<file path="src/rtl/samp_gen_pkg.sv">
// Shared definitions for the multi-channel sample generator: FSM state codes
// and small constant helpers used by the top and the pacer.
package samp_gen_pkg;

   localparam logic [1:0] ST_IDLE = 2'd0;
   localparam logic [1:0] ST_WAIT = 2'd1;
   localparam logic [1:0] ST_RD   = 2'd2;
   localparam logic [1:0] ST_CAP  = 2'd3;

   // Index width for n items, never narrower than one bit.
   function automatic int clog2(input int n);
      int w;
      w = 1;
      while ((1 << w) < n) w++;
      return w;
   endfunction

   function automatic logic [31:0] nz1(input logic [31:0] v);
      return (v == 32'd0) ? 32'd1 : v;
   endfunction

endpackage

</file>
<file path="src/rtl/samp_pacer.sv">
// Two-stage period timer: prescale counter produces ticks, speed counter
// counts ticks; period is a one-cycle strobe every prescale'*speed' cycles.
module samp_pacer
   import samp_gen_pkg::*;
#(
   parameter int PRE_W = 16,
   parameter int SPD_W = 16
)(
   input  logic             clk_samp,
   input  logic             rst_clk_samp,
   input  logic             run,
   input  logic [PRE_W-1:0] prescale,
   input  logic [SPD_W-1:0] speed,
   output logic             period
);

   logic [PRE_W-1:0] r_pre_cnt;
   logic [SPD_W-1:0] r_spd_cnt;
   logic [PRE_W-1:0] w_pre_max;
   logic [SPD_W-1:0] w_spd_max;
   logic             w_tick;

   assign w_pre_max = PRE_W'(nz1(32'(prescale)) - 32'd1);
   assign w_spd_max = SPD_W'(nz1(32'(speed)) - 32'd1);

   // >= rather than == : limits may shrink at a wrap while a count is in flight.
   assign w_tick = run && (r_pre_cnt >= w_pre_max);
   assign period = w_tick && (r_spd_cnt >= w_spd_max);

   // NOTE: non-blocking assignments for all clocked state, so every register
   // samples pre-edge values regardless of statement order.
   always_ff @(posedge clk_samp or posedge rst_clk_samp) begin
      if (rst_clk_samp) begin
         r_pre_cnt <= '0;
         r_spd_cnt <= '0;
      end else if (!run) begin
         r_pre_cnt <= '0;
         r_spd_cnt <= '0;
      end else begin
         r_pre_cnt <= w_tick ? '0 : r_pre_cnt + 1'b1;
         if (w_tick)
            r_spd_cnt <= period ? '0 : r_spd_cnt + 1'b1;
      end
   end

endmodule

</file>
<file path="src/rtl/samp_gen_mc.sv">
// Multi-channel sample generator: once per sample period reads one word per
// channel from the sample RAM and presents it with a valid strobe.
module samp_gen_mc
   import samp_gen_pkg::*;
#(
   parameter int NUM_CH = 2,
   parameter int CH_W   = clog2(NUM_CH),
   parameter int SAMP_W = 10,
   parameter int DATA_W = 16,
   parameter int PRE_W  = 16,
   parameter int SPD_W  = 16
)(
   input  logic                   clk_samp,
   input  logic                   rst_clk_samp,
   input  logic                   en,
   input  logic                   one_shot,
   input  logic [SAMP_W:0]        nsamp,
   input  logic [PRE_W-1:0]       prescale,
   input  logic [SPD_W-1:0]       speed,
   output logic [CH_W+SAMP_W-1:0] ram_addr,
   output logic                   ram_rd_en,
   input  logic [DATA_W-1:0]      ram_data,
   output logic                   samp_val,
   output logic [CH_W-1:0]        samp_ch,
   output logic [DATA_W-1:0]      samp,
   output logic                   busy,
   output logic                   done
);

   localparam logic [CH_W-1:0] LAST_CH = CH_W'(NUM_CH - 1);

   logic [1:0]        r_state, w_next;
   logic [CH_W-1:0]   r_ch;
   logic [SAMP_W-1:0] r_idx;
   logic [SAMP_W:0]   r_nsamp_l;
   logic [PRE_W-1:0]  r_pre_l;
   logic [SPD_W-1:0]  r_spd_l;
   logic              r_one_shot_l;
   logic              r_pend, r_stop;
   logic              r_samp_val;
   logic [CH_W-1:0]   r_samp_ch;
   logic [DATA_W-1:0] r_samp;
   logic              w_period, w_run, w_start, w_last_ch, w_last_idx;

   assign w_run      = (r_state != ST_IDLE);
   assign w_start    = en && (nsamp != '0);
   assign w_last_ch  = (r_ch == LAST_CH);
   assign w_last_idx = (({1'b0, r_idx} + 1'b1) == r_nsamp_l);

   samp_pacer #(.PRE_W(PRE_W), .SPD_W(SPD_W)) u_pacer (
      .clk_samp     (clk_samp),
      .rst_clk_samp (rst_clk_samp),
      .run          (w_run),
      .prescale     (r_pre_l),
      .speed        (r_spd_l),
      .period       (w_period)
   );

   always_ff @(posedge clk_samp or posedge rst_clk_samp) begin
      if (rst_clk_samp) r_state <= ST_IDLE;
      else              r_state <= w_next;
   end

   // A period that lands inside a burst (r_pend) chains straight into the next
   // burst, so short periods stretch to exactly the burst length.
   always_comb begin
      // NOTE: default first so no path through the case leaves w_next unassigned
      // (that would infer a latch).
      w_next = r_state;
      case (r_state)
         ST_IDLE: if (w_start) w_next = ST_WAIT;
         ST_WAIT: begin
            if (!en)           w_next = ST_IDLE;
            else if (w_period) w_next = ST_RD;
         end
         ST_RD:   w_next = ST_CAP;
         ST_CAP: begin
            if (!w_last_ch)                      w_next = ST_RD;
            else if (w_last_idx && r_one_shot_l) w_next = ST_IDLE;
            else if (r_stop || !en)              w_next = ST_IDLE;
            else if (w_period || r_pend)         w_next = ST_RD;
            else                                 w_next = ST_WAIT;
         end
         default: w_next = ST_IDLE;
      endcase
   end

   always_comb begin
      ram_rd_en = 1'b0;
      ram_addr  = '0;
      done      = 1'b0;
      if (r_state == ST_RD) begin
         ram_rd_en = 1'b1;
         ram_addr  = {r_ch, r_idx};
      end
      if ((r_state == ST_CAP) && w_last_ch && w_last_idx && r_one_shot_l)
         done = 1'b1;
   end

   always_ff @(posedge clk_samp or posedge rst_clk_samp) begin
      if (rst_clk_samp) begin
         r_ch         <= '0;
         r_idx        <= '0;
         r_nsamp_l    <= '0;
         r_pre_l      <= '0;
         r_spd_l      <= '0;
         r_one_shot_l <= 1'b0;
         r_pend       <= 1'b0;
         r_stop       <= 1'b0;
         r_samp_val   <= 1'b0;
         r_samp_ch    <= '0;
         r_samp       <= '0;
      end else begin
         r_samp_val <= (r_state == ST_CAP);
         case (r_state)
            ST_IDLE: begin
               r_pend <= 1'b0;
               r_stop <= 1'b0;
               if (w_start) begin
                  r_nsamp_l    <= nsamp;
                  r_pre_l      <= prescale;
                  r_spd_l      <= speed;
                  r_one_shot_l <= one_shot;
                  r_idx        <= '0;
                  r_ch         <= '0;
               end
            end
            ST_WAIT: begin
               r_pend <= 1'b0;
               r_stop <= 1'b0;
            end
            ST_RD: begin
               r_pend <= r_pend | w_period;
               r_stop <= r_stop | ~en;
            end
            ST_CAP: begin
               r_samp    <= ram_data;
               r_samp_ch <= r_ch;
               if (!w_last_ch) begin
                  r_ch   <= r_ch + 1'b1;
                  r_pend <= r_pend | w_period;
                  r_stop <= r_stop | ~en;
               end else begin
                  r_ch   <= '0;
                  r_pend <= 1'b0;
                  r_stop <= 1'b0;
                  if (!w_last_idx) begin
                     r_idx <= r_idx + 1'b1;
                  end else begin
                     r_idx <= '0;
                     // Continuous wrap: new pacing applies from the next pass.
                     if (!r_one_shot_l) begin
                        r_pre_l <= prescale;
                        r_spd_l <= speed;
                        if (nsamp != '0) r_nsamp_l <= nsamp;
                     end
                  end
               end
            end
            default: ;
         endcase
      end
   end

   assign busy     = w_run;
   assign samp_val = r_samp_val;
   assign samp_ch  = r_samp_ch;
   assign samp     = r_samp;

endmodule

</file>
<file path="config.mk">
export PLATFORM = asap7
export DESIGN_NAME = samp_gen_mc
export DESIGN_NICKNAME = d
export VERILOG_FILES = /design/src/rtl/samp_gen_pkg.sv /design/src/rtl/samp_pacer.sv /design/src/rtl/samp_gen_mc.sv
export SDC_FILE = /design/constraint.sdc
export NUM_CORES = 1
export LEC_CHECK = 0
export ABC_AREA = 1
export BUFFER_PORTS_ARGS = -buffer_cell BUFx2_ASAP7_75t_R
export CAP_MARGIN = 0
export CORE_MARGIN = 1
export CORE_UTILIZATION = 33
export CORNER = TC
export DETAILED_ROUTE_END_ITERATION = 12
export HOLD_SLACK_MARGIN = 6.0
export PLACE_DENSITY_LB_ADDON = 0.25
export SLEW_MARGIN = 10
export SYNTH_ARGS = -nofsm -noshare
export SYNTH_HDL_FRONTEND = slang
export SYNTH_SLANG_ARGS = --single-unit
</file>
<file path="constraint.sdc">
# times in ps, capacitances in fF
create_clock -name clk_samp -period 520 [get_ports clk_samp]
set_clock_uncertainty 10 [all_clocks]
set_input_delay 0 -clock clk_samp [delete_from_list [all_inputs] [get_ports clk_samp]]
set_output_delay 0 -clock clk_samp [all_outputs]
set_load 1 [all_outputs]
</file>
==> flow_summary.toml, run 1 <==
[cells_and_area]
nets = 1467
drive_above_1_share_pct = 40.60
antenna_cells = 0
area_delta_synth_final_pct = 32.57
fillers = 1733
layout_common_cells = "BUFx2, INVx1, DFFASRHQNx1, TIEHIx1, NOR2x1"
final_cells = 1547
fin_area_um2 = 156.9
final_common_cell = "BUFx2"
fin_util_pct = 44.56

[logic_synthesis]
synthArstFlopShare_pct = 100.0
yosysWarnings = 1
synthXorXnorAreaFrac_pct = 6.406
synth_comb_area_leader = "simple AND/OR/NAND/NOR gates"
netlist_instances = 902
yosysSeqAreaShare_pct = 34.91
synthAdderAreaFrac_pct = 0.2217
syn_avg_cell_area_um2 = 0.1312
ys.flop_type = "DFFASRHQNx1"
ys_seq_elements = 109
synth_area_um2 = 118.4
yosys.area_share.simple_pct = 31.15
synth_cell_types = 41
synth_compound_area_share_pct = 19.14

[clock_network]
numCtsBuffers = 9
clk_path_buf_depth = 2
cts_htree_levels = 3
insertion_delay_ps = 74
root_buffer = "BUFx4"
clkSinkCount = 109
path_clk_slew_ps = 36
cts_tree = "built"

[timing]
rsz0062_at_grt = "false"
timing.final.crit_share_pct = 96.41
post-route-min-period_ps = 501.3
worst_pin_slew_ps = 161.9
slew_headroom_pct = 49.42
setup_tns_ps = 0
setup_ws_ps = 18.68
slew_viol_final = 0
hold_violations = 0
fmax_mhz = 1995
setup_viol = 0

[global_route]
grt_pass1_vias = 8784
grt_pass1_wl_um = 4205
busiest_layer = "M2"
grt_util_m4_pct = 2.538
grt_start_max_net_pins = 46
grt_util_m3_pct = 15.43
m2_usage_pct = 16.61
grt-ovfl-total = 0
grt_util_all_layers_pct = 7.435

[setup_path]
cp_max_fo = 22
end_kind = "register"
path_class = "register to register"
cp_data_arrival_time_ps = 549
start_kind = "register"
required_ps = 567

[floorplan]
dieHeight_um = 20.94
die_w_um = 20.94
initial_utilization_pct = 33.61
io_pins = 95
core_area_um2 = 352.1
fp-row-count = 69
fp.dieArea_um2 = 438.4

[power_and_ir_drop]
cellPowerDensity_mw_per_mm2 = 10080
ir_drop_mv = 2.515
pwr-share-clk_pct = 9.1
pwr-share-comb_pct = 65.4
leakagePower_nw = 117.6
pwr-share-seq_pct = 25.5
switchingPower_mw = 0.7387
intPower_mw = 0.8425
swShare_pct = 46.71

[drt]
drt_first_pass_iters = 4
drc = 0
final_antenna_net_count = 0
routedWlPerCell_um = 1.714
vias = 9301
vias_per_cell = 6.012
drt_wl_total_um = 2651
drt_iter0_markers = 114

[min_path]
hp-class = "input pin to register"

[placed_design]
finalWeightedCongestion = 0.5647
dp_hpwl_um = 1844
place_inst = 1238
dp_slack_ps = 16.21
placedInstanceArea_um2 = 133.3
io_buffers = 94

[outcome]
status = "complete, no violations"

[run]
cap_violations = 0
final timing paths:
check                      slack (ps)    startpoint  depth (start not counted)                    end
max                                19      r_idx[1]                         18           r_nsamp_l[2]
min                                10     speed[12]                          7            r_spd_l[12]
max reg2reg                        19      r_idx[1]                         18           r_nsamp_l[2]
min reg2reg                        47  r_nsamp_l[7]                          1           r_nsamp_l[7]
max in group asynchronous         358  rst_clk_samp                          7  u_pacer.r_pre_cnt[14]
min in group asynchronous          12  rst_clk_samp                          6   u_pacer.r_pre_cnt[4]
power by group through the flow:
stage	combinational (mW)	clock, mW	sequential (mW)
global placement	0.888	0	0.411
detailed placement	0.895	0	0.410
CTS	1.02	0.147	0.404
floorplan	0.778	0	0.408
global route	1.09	0.153	0.409
finish	1.03	0.143	0.403
cell usage after synthesis, types with 13 or more instances:
| cell type | n | area, um^2 |
|---|---|---|
| INVx1 | 146 | 6.386 |
| DFFASRHQNx1 | 109 | 41.32 |
| NOR2x1 | 99 | 8.661 |
| AO21x1 | 72 | 6.299 |
| NAND2x1 | 72 | 6.299 |
| AND3x1 | 55 | 4.811 |
| OAI21x1 | 55 | 6.415 |
| AOI21x1 | 50 | 5.832 |
| XOR2x2 | 40 | 6.415 |
| AND2x2 | 36 | 3.149 |
| BUFx2 | 18 | 1.312 |
| NOR3x1 | 17 | 2.726 |
| NOR2x2 | 16 | 2.333 |
| NAND2x2 | 15 | 2.187 |
| NAND3x1 | 14 | 2.245 |
| OAI22x1 | 13 | 1.895 |
layer usage:
layer / routed length [um] / vias up
M1: - / 3784
M2: 1060 / 5140
M3: 1347 / 323
M4: 185 / 54
M5: 58 / 0
M6: 0 / 0
M7: 0 / -
state kept, by name (all words and copies together), names as in the netlist:
register           cells
r_pre_l               16
u_pacer.r_pre_cnt     16
r_one_shot_l           1
r_ch                   1
samp_ch                1
r_pend                 1
r_stop                 1
samp_val               1
samp                  16
u_pacer.r_spd_cnt     16
r_state                2
r_spd_l               16
r_idx                 10
r_nsamp_l             11
timing repair:
| item | in CTS | in global routing |
|---|---|---|
| setup endpoints to repair | 0 | 42 |
| hold buffers | 252 | 34 |
| gates resized for setup | 0 | 4 |
| endpoints found under the hold margin | 147 | 17 |
| setup buffers | 0 | 7 |
critical path: stages, from the launching register on:
cell and delay (ps):
DFFASRHQNx1 79, NOR2x2 19, AND2x4 24, NAND2x2 14, NOR2x2 17, AND3x4 32
NAND2x1 13, XOR2x2 33, XOR2x1 28, AND3x4 27, NAND2x2 20, NAND2x2 15
NAND2x2 20, INVx4 21, NAND2x2 18, BUFx10 31, NOR2x2 15, BUFx2 21
AOI21x1 12
final cells by class:
class / instances / area [um^2] / share of cell area (%)
Tie cell: 109 / 4.768 / 3.038
Sequential cell: 109 / 41.32 / 26.33
Tap cell: 138 / 4.024 / 2.565
Multi-Input combinational cell: 613 / 67.37 / 42.94
Timing Repair Buffer: 413 / 30.79 / 19.62
Clock buffer: 11 / 1.166 / 0.7434
Inverter: 149 / 6.634 / 4.228
Clock inverter: 5 / 0.8311 / 0.5296
through the flow:
| step | power (mW) | hold WS, ps |
|---|---|---|
| 2_1_floorplan | 1.186 | -6.495 |
| 3_3_place_gp | 1.299 | 14.64 |
| 3_5_place_dp | 1.305 | 14.86 |
| 4_1_cts | 1.568 | -23.51 |
| 5_1_grt | 1.651 | 6.275 |
| 6_report | 1.581 | 10.46 |
kinds of logic after synthesis:
logic type,after synthesis
and+or+nand+nor,355
AOI/OAI and AO/OA,209
buffers and inverters,179
DFF,109
xor gates and xnor gates,47
adders and majority gates,2
other,1
(Power assumes the default switching activity.)
==> run 2, diff against run 1 <==
CELL_PAD_IN_SITES_DETAIL_PLACEMENT = 1   (was not set)
CELL_PAD_IN_SITES_GLOBAL_PLACEMENT = 2   (was not set)
==> flow_summary.toml, run 2 (synthesis results as in run 1) <==
[floorplan]
fp-row-count = 69
die_w_um = 20.94
core_area_um2 = 352.1
io_pins = 95
initial_utilization_pct = 33.61
fp.dieArea_um2 = 438.4
dieHeight_um = 20.94

[setup_path]
path_class = "register to register"
cp_common_cell = "NAND2x2"
slowest_stage = "DFFASRHQNx1"
cp_data_arrival_time_ps = 548
ff2ff_path_depth = 16
start_kind = "register"
cp_max_fo = 26
cp_num_buf_inv = 3
end_kind = "register"
critPathLaunch = "r_idx[1]"
r2r-end = "r_pre_l[10]"
required_ps = 567
r2r_start = "r_idx[1]"
crit_family = "simple AND/OR/NAND/NOR gates"
rrSetupSlack_ps = 19
critPathMaxStageDelay_ps = 80
path_cells = "NOR2x2 -> AND2x4 -> NAND2x2 -> NOR2x2 -> AND3x4 -> NAND2x1 -> XOR2x2 -> XOR2x1 -> AND3x4 -> NAND2x2 -> NAND2x2 -> BUFx3 -> AND3x1 -> BUFx2 -> AO21x1 -> BUFx2"

[global_route]
grt_start_max_net_pins = 58
grt-ovfl-total = 0
grt_pass1_vias = 9288
grt_util_all_layers_pct = 8.181
grt_pass1_wl_um = 4560

[cells_and_area]
nets = 1489
fillers = 2466
fin_area_um2 = 159.1
area_delta_synth_final_pct = 34.44
layout_common_cells = "BUFx2, INVx1, DFFASRHQNx1, TIEHIx1, NOR2x1"
antenna_cells = 0
drive_above_1_share_pct = 41.51
final_common_cell = "BUFx2"

[clock_network]
insertion_delay_ps = 74
clk_path_buf_depth = 2
cts_htree_levels = 3
clkSinkCount = 109
numCtsBuffers = 9
root_buffer = "BUFx4"
cts_tree = "built"
path_clk_slew_ps = 37

[drt]
drt_wl_total_um = 2967
drt_first_pass_iters = 3
vias = 9540
drt_iter0_markers = 138
drc = 0
vias_per_cell = 6.080
routedWlPerCell_um = 1.891
final_antenna_net_count = 0

[power_and_ir_drop]
ir_drop_mv = 2.434
cellPowerDensity_mw_per_mm2 = 10310
power_mw = 1.641
leakagePower_nw = 122.3

[placed_design]
placedInstanceArea_um2 = 133.6
finalWeightedCongestion = 0.5395
io_buffers = 94
dp_hpwl_um = 2004

[timing]
slew_viol_final = 0
fmax_mhz = 1996
setup_tns_ps = 0
post-route-min-period_ps = 501.0
rsz0062_at_grt = "false"
slew_headroom_pct = 55.99
worst_pin_slew_ps = 140.8
hold_violations = 0
hold_slack_ps = 9.008
setup_viol = 0
timing.final.crit_share_pct = 96.34

[run]
cap_violations = 0

[min_path]
hold_depth = 7
hp-class = "input pin to register"
hold_path_end = "r_spd_l[11]"
hold_start = "speed[11]"

[outcome]
status = "complete, no violations"
[run 2: final cells by class]
class                      count  area (um^2)  area share [%]
tap                          138        4.024           2.529
clock buffer                  11        1.298          0.8155
timing repair buffer         435        32.89           20.67
sequential                   109        41.32           25.97
clock inverter                 5       0.8019          0.5039
inverter                     149        6.648           4.178
multi-input combinational    613        67.37           42.34
tie                          109        4.768           2.996
[run 2: metrics by stage]
step / setup slack, ps / cells / util, %
finish: 19.02 / 1569 / 45.19
global route: 0.4763 / 1569 / 45.19
CTS: 5.531 / 1508 / 43.79
detailed placement: 12.36 / 1239 / 37.93
global placement: 17.37 / 1239 / 37.93
floorplan: 49.27 / 1010 / -
[run 2: how the worst max path moves through the flow]
| stage | end | slack [ps] | depth (start not counted) |
|---|---|---|---|
| 6_report | r_pre_l[10] | 19 | 16 |
| 5_1_grt | u_pacer.r_spd_cnt[14] | 0.5 | 16 |
| 4_1_cts | u_pacer.r_pre_cnt[14] | 6 | 16 |
| 3_5_place_dp | u_pacer.r_pre_cnt[14] | 12 | 16 |
| 3_3_place_gp | u_pacer.r_pre_cnt[14] | 17 | 16 |
| 2_1_floorplan | r_nsamp_l[2] | 49 | 17 |
[run 2: worst min-delay path: stages]
cell    delay (ps)
BUFx2           15
BUFx2           17
BUFx2           17
AND3x1          14
BUFx2           17
AO21x1          17
BUFx2           17
[run 2: power breakdown]
group          total (mW)  switching, mW  internal, mW
combinational        1.08          0.578         0.502
sequential          0.409         0.0834         0.326
clock               0.151         0.0973        0.0533
total                1.64          0.759         0.882
[run 2: repair_timing]
| item | in CTS | in global routing |
|---|---|---|
| hold endpoints to repair | 125 | 25 |
| setup buffers | 0 | 23 |
| endpoints found under the setup margin | 0 | 26 |
| hold buffers | 253 | 38 |
[run 2: per-layer routing]
layer | wire length [um] | global-route usage (%) | part of all wire [%]
M6 | 0 | 0 | 0
M3 | 1501 | 17.15 | 51
M5 | 59 | 1.741 | 2.0
M4 | 179 | 2.288 | 6.0
M2 | 1227 | 18.52 | 41
M7 | 0 | 0 | 0
